$ cat config.mk
export PLATFORM = ihp-sg13g2
export DESIGN_NAME = mem_arbiter
export DESIGN_NICKNAME = d
export VERILOG_FILES = /design/src/rtl/mem_arbiter.sv
export SDC_FILE = /design/constraint.sdc
export NUM_CORES = 1
export LEC_CHECK = 0
export CORE_MARGIN = 20
export CORE_UTILIZATION = 48
export DETAILED_ROUTE_END_ITERATION = 10
export DONT_BUFFER_PORTS = 1
export HOLD_SLACK_MARGIN = 0.08
export PLACE_DENSITY = 0.74
export SLEW_MARGIN = 20
export SYNTH_ARGS = -nofsm -noshare
export SYNTH_HDL_FRONTEND = slang
export SYNTH_SLANG_ARGS = --single-unit
export TNS_END_PERCENT = 50
$ cat constraint.sdc
create_clock -name CLK -period 2.9 [get_ports CLK]
set_clock_uncertainty 0.05 [all_clocks]
set_input_delay 0.145 -clock CLK [delete_from_list [all_inputs] [get_ports CLK]]
set_output_delay 0.145 -clock CLK [all_outputs]
set_load 0.01 [all_outputs]
$ cat src/rtl/mem_arbiter.sv
// Single-port RAM arbiter for an I/D cache pair.
// Registered grant, data-first alternation, per-access timeout, sticky error.
module mem_arbiter #(
  parameter int TIMEOUT = 64
) (
  input  logic        CLK,
  input  logic        nRST,
  input  logic        iREN,
  input  logic [31:0] iaddr,
  input  logic        dREN,
  input  logic        dWEN,
  input  logic [31:0] daddr,
  input  logic [31:0] dstore,
  output logic        iwait,
  output logic        dwait,
  output logic [31:0] iload,
  output logic [31:0] dload,
  output logic        ramREN,
  output logic        ramWEN,
  output logic [31:0] ramaddr,
  output logic [31:0] ramstore,
  input  logic [31:0] ramload,
  input  logic [1:0]  ramstate,
  output logic        memerr
);

  typedef enum logic [1:0] {
    IDLE  = 2'd0,
    GNT_I = 2'd1,
    GNT_D = 2'd2
  } state_t;

  localparam logic [1:0] RAM_ACCESS = 2'd2;
  localparam logic [1:0] RAM_ERROR  = 2'd3;
  localparam logic [31:0] CNT_LAST  = 32'(TIMEOUT - 1);

  state_t      state_q, state_d;
  logic        last_d_q, last_d_d;
  logic [31:0] cnt_q, cnt_d;
  logic [31:0] addr_q, addr_d;
  logic [31:0] store_q, store_d;
  logic        wr_q, wr_d;
  logic        memerr_q, memerr_d;

  logic d_req;
  logic cur_req;
  logic cur_is_d;

  assign d_req = dREN | dWEN;

  always_ff @(posedge CLK) begin
    if (!nRST) begin
      state_q  <= IDLE;
      last_d_q <= 1'b0;
      cnt_q    <= '0;
      addr_q   <= '0;
      store_q  <= '0;
      wr_q     <= 1'b0;
      memerr_q <= 1'b0;
    end else begin
      state_q  <= state_d;
      last_d_q <= last_d_d;
      cnt_q    <= cnt_d;
      addr_q   <= addr_d;
      store_q  <= store_d;
      wr_q     <= wr_d;
      memerr_q <= memerr_d;
    end
  end

  always_comb begin
    cur_is_d = (state_q == GNT_D);
    cur_req  = cur_is_d ? d_req : iREN;
  end

  always_comb begin
    state_d  = state_q;
    last_d_d = last_d_q;
    cnt_d    = cnt_q;
    addr_d   = addr_q;
    store_d  = store_q;
    wr_d     = wr_q;
    memerr_d = memerr_q;
    case (state_q)
      IDLE: begin
        // With both pending, serve the side not served last.
        if (d_req && (!iREN || !last_d_q)) begin
          state_d = GNT_D;
          addr_d  = daddr;
          store_d = dstore;
          wr_d    = dWEN;
          cnt_d   = '0;
        end else if (iREN) begin
          state_d = GNT_I;
          addr_d  = iaddr;
          wr_d    = 1'b0;
          cnt_d   = '0;
        end
      end
      GNT_I, GNT_D: begin
        if (!cur_req) begin
          state_d = IDLE;
        end else if (ramstate == RAM_ACCESS) begin
          state_d  = IDLE;
          last_d_d = cur_is_d;
        end else if (ramstate == RAM_ERROR) begin
          state_d  = IDLE;
          last_d_d = cur_is_d;
          memerr_d = 1'b1;
        end else if (cnt_q == CNT_LAST) begin
          state_d  = IDLE;
          memerr_d = 1'b1;
        end else begin
          cnt_d = cnt_q + 32'd1;
        end
      end
      default: state_d = IDLE;
    endcase
  end

  always_comb begin
    iwait    = 1'b1;
    dwait    = 1'b1;
    ramREN   = 1'b0;
    ramWEN   = 1'b0;
    case (state_q)
      GNT_I: begin
        ramREN = 1'b1;
        iwait  = !(iREN && ramstate == RAM_ACCESS);
      end
      GNT_D: begin
        ramREN = !wr_q;
        ramWEN = wr_q;
        dwait  = !(d_req && ramstate == RAM_ACCESS);
      end
      default: ;
    endcase
  end

  assign iload    = ramload;
  assign dload    = ramload;
  assign ramaddr  = addr_q;
  assign ramstore = store_q;
  assign memerr   = memerr_q;

endmodule

## Word-level counts from Yosys, hierarchy flattened

Cells that the tools add are included.

- Add/subtract/negate cells: 1
- Equal/unequal tests: 11
- Muxes and demuxes: 27
- Bitwise logic cells: 2
- Reductions and logical operators: 21

Operator list:

| cell | count |
|---|---|
| $mux W32 | 8 |
| $pmux W32 S2 | 1 |
| $add A32 B1 Y32 const B | 1 |
| $eq A32 B6 Y1 const B | 1 |
| $mux W2 | 6 |
| $mux W1 | 10 |
| $ne A2 B2 Y1 const B | 4 |
| $reduce_bool A2 Y1 | 4 |
| $eq A2 B2 Y1 const B | 3 |
| $reduce_and A2 Y1 | 3 |
| $reduce_and A6 Y1 | 1 |
| $logic_not A1 Y1 | 5 |
| $ne A5 B5 Y1 const B | 1 |
| $pmux W2 S2 | 1 |
| $reduce_and A4 Y1 | 1 |
| $logic_and A1 B1 Y1 | 3 |
| $ne A3 B3 Y1 const B | 1 |
| $reduce_and A3 Y1 | 1 |
| $eq A2 B1 Y1 const B | 1 |
| $logic_not A2 Y1 | 1 |
| $pmux W1 S2 | 1 |
| $reduce_or A2 Y1 | 1 |
| $logic_or A1 B1 Y1 | 1 |
| $not A1 Y1 | 1 |
| $or A1 B1 Y1 | 1 |

- Register bits: 101
- Input port bits: 135
- Output and inout port bits: 133
- Logic and storage cells: 69

## Longest topological paths before layout

Gate-level depths: netlist of run 1.

- Depth in word-level cells: 6
- Gate-level depth with buffers: 9
- Depth with buffers taken out: 6

## Worst setup path after synthesis of run 1

Ideal clock, no wire load.

- Path kind: register to register
- Start: register cnt_q[7]
- End: register cnt_q[21]
- Library setup time: 0.128 ns
- Arrival: 1.241 ns
- Required time: 2.722 ns
- Setup slack: 1.481 ns
- Stages on the path, launching flop included: 10
- Buffers on the path: 3
- Period minus slack after synthesis: 1.419 ns
- Path through: dfrbpq_1 buf_8 and4_1 buf_8 nand4_1 buf_2 nor4_2 and4_1 nand3b_1 o21ai_1

- Word-level cells in the longest chain between the ends: 6
- Elaborated cells between the ends (all ways): 9
- Classes of those cells: add/sub (1); eq/ne (2); mux (5); reduce/logical (1)

Ends and longest elaborated chain:

| what | RTL line | RTL |
|---|---|---|
| start: declaration | 39 | `logic [31:0] cnt_q, cnt_d;` |
| start signal: assignment | 63 | `cnt_q <= cnt_d;` |
| $add A32 B1 Y32 | 114 | `cnt_d = cnt_q + 32'd1;` |
| $mux W32 | 110 | `end else if (cnt_q == CNT_LAST) begin` |
| $mux W32 | 106 | `end else if (ramstate == RAM_ERROR) begin` |
| $mux W32 | 103 | `end else if (ramstate == RAM_ACCESS) begin` |
| $mux W32 | 101 | `if (!cur_req) begin` |
| $pmux W32 S2 | 84 | `case (state_q)` |

Several ways; a longest one is shown, not always the timed one. The select of a mux whose other input is x is not followed.
A chain may end at the register's enable or synchronous reset.

## Final worst setup path of run 1

- Start: register last_d_q
- End: register addr_q[18], in the netlist ramaddr[18]

- Word-level cells in the longest chain between the ends: 5
- Elaborated cells between the ends (all ways): 6
- Classes of those cells: mux (1); reduce/logical (5)

Ends and longest elaborated chain:

| what | RTL line | RTL |
|---|---|---|
| start: declaration | 38 | `logic last_d_q, last_d_d;` |
| start signal: assignment | 62 | `last_d_q <= last_d_d;` |
| $logic_not A1 Y1 * | 87 | `if (d_req && (!iREN \|\| !last_d_q)) begin` |
| $logic_or A1 B1 Y1 * | 87 |  |
| $logic_and A1 B1 Y1 * | 87 |  |
| $reduce_bool A2 Y1 (no line) | - |  |
| $reduce_and A2 Y1 (no line) | - |  |
| end signal: assignment | 64 | `addr_q <= addr_d;` |
| end: declaration | 40 | `logic [31:0] addr_q, addr_d;` |

Mark *: on every way between the ends. The rest lies on a longest branch, timed or not.

==> results.json, run 1 <==
{
  "yosys_warnings": 1,
  "finalPower_mw": 3.691,
  "syn_to_final_growth_pct": 25.32,
  "holdWs_ns": 0.1363,
  "grt_pass1_vias": 4889,
  "cts_buffers": 17,
  "nets": 949,
  "route.metal4.wl_um": 1994,
  "gp_congestion": 0.5910,
  "avgRoutedWirePerCell_um": 28.79,
  "hpwlAfterDp_um": 15930,
  "placed_cells": 688,
  "slowest_stage": "dlygate4sd3_1",
  "relSlewSlack_pct": 83.49,
  "maxCapViolCount": 0,
  "period_minus_slack_ns": 2.106,
  "fin_crit_sh_pct": 72.64,
  "synth-seq-cells": 101,
  "critPathLaunchType": "flip-flop",
  "failed_checks": "max-fanout violations",
  "avgViaCountPerCell": 6.192,
  "status": "complete, but fails checks",
  "crit_chain": "nand2_1 > nand2_1 > buf_1 > buf_1 > buf_1 > buf_1 > nand2_1 > a21oi_1 > dlygate4sd3_1 > a21oi_1 > nor2_1",
  "core_mm2": 0.02034,
  "syn_area_mm2": 0.01020,
  "synth_cells": 661,
  "routed.top_layer": "Metal5",
  "worstPathArrival_ns": 2.22,
  "slew_violations": 0,
  "hold_viol": 0,
  "power_density_mw_per_mm2": 288.8,
  "cts_hold_buf": 101,
  "synth_cell_types": 35,
  "drc": 0,
  "crit_type": "flip-flop to flip-flop",
  "drv_fanout": 1,
  "cts_tree": "built",
  "yosys.area.top_type": "dfrbpq_1",
  "crit_path_max_incr_delay_ns": 0.41,
  "place.port_buffers": 0,
  "required_ns": 3.02,
  "wl_metal2_um": 13080,
  "ioPinCount": 268,
  "clk_latency_ns": 0.30,
  "irDropWorstVdd_mv": 10.69,
  "synth_area_leaders": "dfrbpq_1 (49%), a21oi_1 (8.2%), buf_1 (6.5%)",
  "rsz0062_at_grt": "no",
  "cts.sinks": 101,
  "path_delay_family": "buffers and inverters",
  "diodes": 0,
  "initialDrtViolationCount": 360,
  "endpoint_kind": "flip-flop",
  "fin_cells": 823,
  "taps": 0,
  "antenna_found_initial": 0,
  "ctsResizeCount": 0,
  "ant_nets": 0,
  "max_freq_mhz": 474.7,
  "postCtsSetupRepairBufs": 0,
  "detailroute.wirelength.metal3_um": 8616,
  "cts.path.max_buffers": 2,
  "cts-htree-levels": 4,
  "grt_pass1_wl_um": 35850,
  "path_max_fanout": 8,
  "crit_top_cell": "buf_1",
  "setup_viol": 0,
  "die_h_um": 185.7,
  "cp_num_buf_inv": 5,
  "synth_top_area_share_pct": 48.53,
  "root_buffer": "buf_8",
  "leakage_nw": 570.7,
  "die_area_mm2": 0.03450,
  "seq_area_frac_synth_pct": 48.53,
  "grt_max_degree": 37,
  "avgSynthCellArea_um2": 15.42,
  "grt_overflow_total": 0,
  "num_vias": 5096,
  "final_cell_mix": "dfrbpq_1 (101), tiehi (101), dlygate4sd3_1 (101)",
  "layout-drive-gt1-share_pct": 3.524,
  "die_x_um": 185.7,
  "floorplan.initialDensity_pct": 50.12,
  "drtPass1Iterations": 5,
  "setup-tns-final_ns": 0,
  "grt_util_all_layers_pct": 9.233,
  "tightest_slew_ns": 0.4141,
  "synth_ff_type": "dfrbpq_1",
  "hp-class": "input pin to flip-flop",
  "row_count": 37,
  "clk_pin_slew_ns": 0.03,
  "wirelength_um": 23690
}
-- report_power, final --
| part | switching [mW] | internal, mW | total [mW] |
|---|---|---|---|
| logic | 0.180 | 0.208 | 0.389 |
| registers | 0.0624 | 1.99 | 2.05 |
| clock network | 0.412 | 0.836 | 1.25 |
| total | 0.655 | 3.04 | 3.69 |
-- metrics by stage --
stage / setup slack (ns) / utilization (%) / cell area (um^2)
global placement: 1.180 / 50.51 / 10270
global route: 0.6149 / 62.81 / 12780
CTS: 0.9256 / 62.60 / 12730
detailed placement: 1.128 / 50.51 / 10270
floorplan: 1.481 / - / 10920
finish: 0.7935 / 62.81 / 12780
-- cell usage after synthesis (5+ instances only) --
master    count
nand2_1      89
nor4_1        7
buf_2         8
nand4_1       9
mux2_1       34
buf_4         5
nor2_1       51
nand2b_1      5
or3_1         7
o21ai_1      24
buf_1        91
inv_1        13
nand3_1      21
dfrbpq_1    101
and2_1       45
a21oi_1      92
and4_1        5
nor3_1       11
-- registers in the layout, summed over array words and instances (netlist names) --
| register | cells |
|---|---|
| cnt_q | 32 |
| state_q | 2 |
| memerr | 1 |
| wr_q | 1 |
| ramstore | 32 |
| ramaddr | 32 |
| last_d_q | 1 |
-- worst register-to-register path, delay by kind of cell (launching register included) --
kind	cells	stage delay [ns]
buffers and inverters	5	1.22
AND/OR/NAND/NOR	4	0.38
flip-flops	1	0.19
AO/OA/AOI/OAI	2	0.14
-- layout make-up --
class	instances	area, um^2
Clock buffer	17	749.3
Clock inverter	11	59.88
Fill cell	968	7564
Inverter	13	70.76
Multi-Input combinational cell	438	4269
Sequential cell	101	4948
Tie cell	101	733.0
Timing Repair Buffer	142	1947
-- worst paths after layout --
kind	cells past startpoint	from	slack, ns	end
setup / recovery	11	last_d_q	0.79	ramaddr[18]
hold / removal	3	iREN	0.14	last_d_q
setup reg to reg	11	last_d_q	0.79	ramaddr[18]
hold reg to reg	2	cnt_q[28]	0.27	cnt_q[28]
-- per-layer routing --
metal,global-route usage [%],vias up
Metal1,-,2465
Metal2,25.38,2315
Metal3,11.93,312
Metal4,1.379,4
Metal5,0,-
-- cell families (layout without fill, tap and decap cells) --
group	count (synthesis)	after routing	share of synthesized area (%)
and+or+nand+nor	275	275	23.78
AOI/OAI and AO/OA	125	125	11.48
buffers and inverters	121	183	9.521
DFF	101	101	48.53
muxes	34	34	6.051
xor gates and xnor gates	4	4	0.5695
other	1	101	0.07119
No activity file was read; power rests on OpenSTA's default activity.
==> run 2, diff against run 1 <==
==> constraint.sdc (replaced) <==
create_clock -name CLK -period 1.95 [get_ports CLK]
set_clock_uncertainty 0.05 [all_clocks]
set_input_delay 0.0975 -clock CLK [delete_from_list [all_inputs] [get_ports CLK]]
set_output_delay 0.0975 -clock CLK [all_outputs]
set_load 0.01 [all_outputs]
==> results.json, run 2 (synthesis gave the netlist of run 1 again) <==
{
  "status": "complete, but fails checks",
  "failed_checks": "max-fanout violations",
  "row_count": 37,
  "grt_overflow_total": 0,
  "grt_pass1_wl_um": 35420,
  "place.port_buffers": 0,
  "grt_pass1_vias": 4985,
  "root_buffer": "buf_8",
  "num_vias": 5058,
  "cts_buffers": 17,
  "syn_to_final_growth_pct": 25.79,
  "drc": 0,
  "comb_power_share_pct": 10.6,
  "pre_cts_slack_ns": 0.3264,
  "holdWs_ns": 0.1028,
  "hold_viol": 0,
  "internal_power_mw": 4.519,
  "die_area_mm2": 0.03450,
  "cts-htree-levels": 4,
  "slew_violations": 0,
  "die_x_um": 185.7,
  "fin_crit_sh_pct": 88.11,
  "required_ns": 2.07,
  "max_freq_mhz": 582.0,
  "tightest_slew_ns": 0.3434,
  "irDropWorstVdd_mv": 12.99,
  "die_h_um": 185.7,
  "ioPinCount": 268,
  "hpwlAfterDp_um": 16110,
  "avgRoutedWirePerCell_um": 28.15,
  "cts.sinks": 101,
  "setup_viol": 0,
  "cts.path.max_buffers": 2,
  "floorplan.initialDensity_pct": 50.12,
  "initialDrtViolationCount": 289,
  "grt_max_degree": 37,
  "relSlewSlack_pct": 86.31,
  "power.switching_mw": 0.9751,
  "leakage_nw": 568.1,
  "ant_nets": 0,
  "clk_pin_slew_ns": 0.03,
  "endpoint_kind": "flip-flop",
  "wirelength_um": 23310,
  "maxCapViolCount": 0,
  "antenna_found_initial": 0,
  "drtPass1Iterations": 4,
  "layout_commonest_cell": "dlygate4sd3_1",
  "grt_util_all_layers_pct": 9.078,
  "nets": 954,
  "crit_type": "flip-flop to flip-flop",
  "critPathLaunchType": "flip-flop",
  "avgViaCountPerCell": 6.109,
  "cts_tree": "built",
  "gp_congestion": 0.5941,
  "rsz0062_at_grt": "no",
  "layout-drive-gt1-share_pct": 3.623,
  "p_clk_share_pct": 33.8,
  "postCtsSetupRepairBufs": 0,
  "power_density_mw_per_mm2": 428.4,
  "r2r_slack_ns": 0.23,
  "drv_fanout": 1,
  "p_seq_share_pct": 55.6,
  "clk_latency_ns": 0.30,
  "taps": 0,
  "worst_slack_ns": 0.2319,
  "swShare_pct": 17.75,
  "hp-class": "input pin to flip-flop",
  "period_minus_slack_ns": 1.718,
  "path_max_fanout": 8,
  "diodes": 0,
  "final_cell_mix": "dlygate4sd3_1 (102), dfrbpq_1 (101), tiehi (101)",
  "core_mm2": 0.02034,
  "setup-tns-final_ns": 0,
  "worstPathArrival_ns": 1.84
}
run 2: cell types whose count changed in the layout (fill, tap and decap cells not counted):
| cell | previous run | this run |
|---|---|---|
| buf_2 | 0 | 1 |
| buf_1 | 41 | 44 |
| dlygate4sd3_1 | 101 | 102 |
run 2: layout make-up:
cell class | instances | area [um^2]
tie | 101 | 733.0
sequential | 101 | 4948
fill | 967 | 7517
multi-input combinational | 438 | 4269
timing repair buffer | 147 | 1994
clock buffer | 17 | 749.3
inverter | 13 | 70.76
clock inverter | 11 | 59.88
run 2: worst max-delay path: stages, from the launching register on:
cell,delay [ns]
dfrbpq_1,0.19
nand2_1,0.08
nand2_1,0.15
buf_1,0.21
buf_1,0.20
nand2_1,0.10
a21oi_1,0.11
dlygate4sd3_1,0.41
a21oi_1,0.04
nor2_1,0.05
run 2: per-stage QoR:
step	area [um^2]	cells	total power, mW	util [%]
final	12820	828	5.494	63.05
after global routing	12820	828	5.654	63.05
after CTS	12780	822	5.492	62.83
after detailed placement	10310	692	3.454	50.66
after global placement	10310	692	3.439	50.66
after floorplan	10920	761	3.397	-
run 2: layer usage:
| metal | vias to the layer above | global-route usage, % | wire (um) |
|---|---|---|---|
| Metal4 | 0 | 0.5780 | 1352 |
| Metal2 | 2361 | 25.30 | 13180 |
| Metal5 | - | 0 | 0 |
| Metal3 | 225 | 12.06 | 8778 |
| Metal1 | 2472 | - | - |
run 2: worst paths after layout:
kind,end,from,cells past startpoint
worst max-delay path,ramaddr[21],last_d_q,9
worst max register to register,ramaddr[21],last_d_q,9
worst min-delay path,cnt_q[15],nRST,4
worst min register to register,cnt_q[28],cnt_q[28],2
run 2: power groups by stage:
stage / clock, mW / combinational (mW) / sequential (mW)
2_1_floorplan: 0 / 0.356 / 3.04
3_3_place_gp: 0 / 0.360 / 3.08
3_5_place_dp: 0 / 0.373 / 3.08
4_1_cts: 1.89 / 0.550 / 3.06
5_1_grt: 1.95 / 0.637 / 3.06
6_report: 1.86 / 0.582 / 3.05
run 2: what timing repair did:
item                                   CTS  global route
hold buffers                           102             0
endpoints found under the hold margin   79             0
resized for setup                        0             0
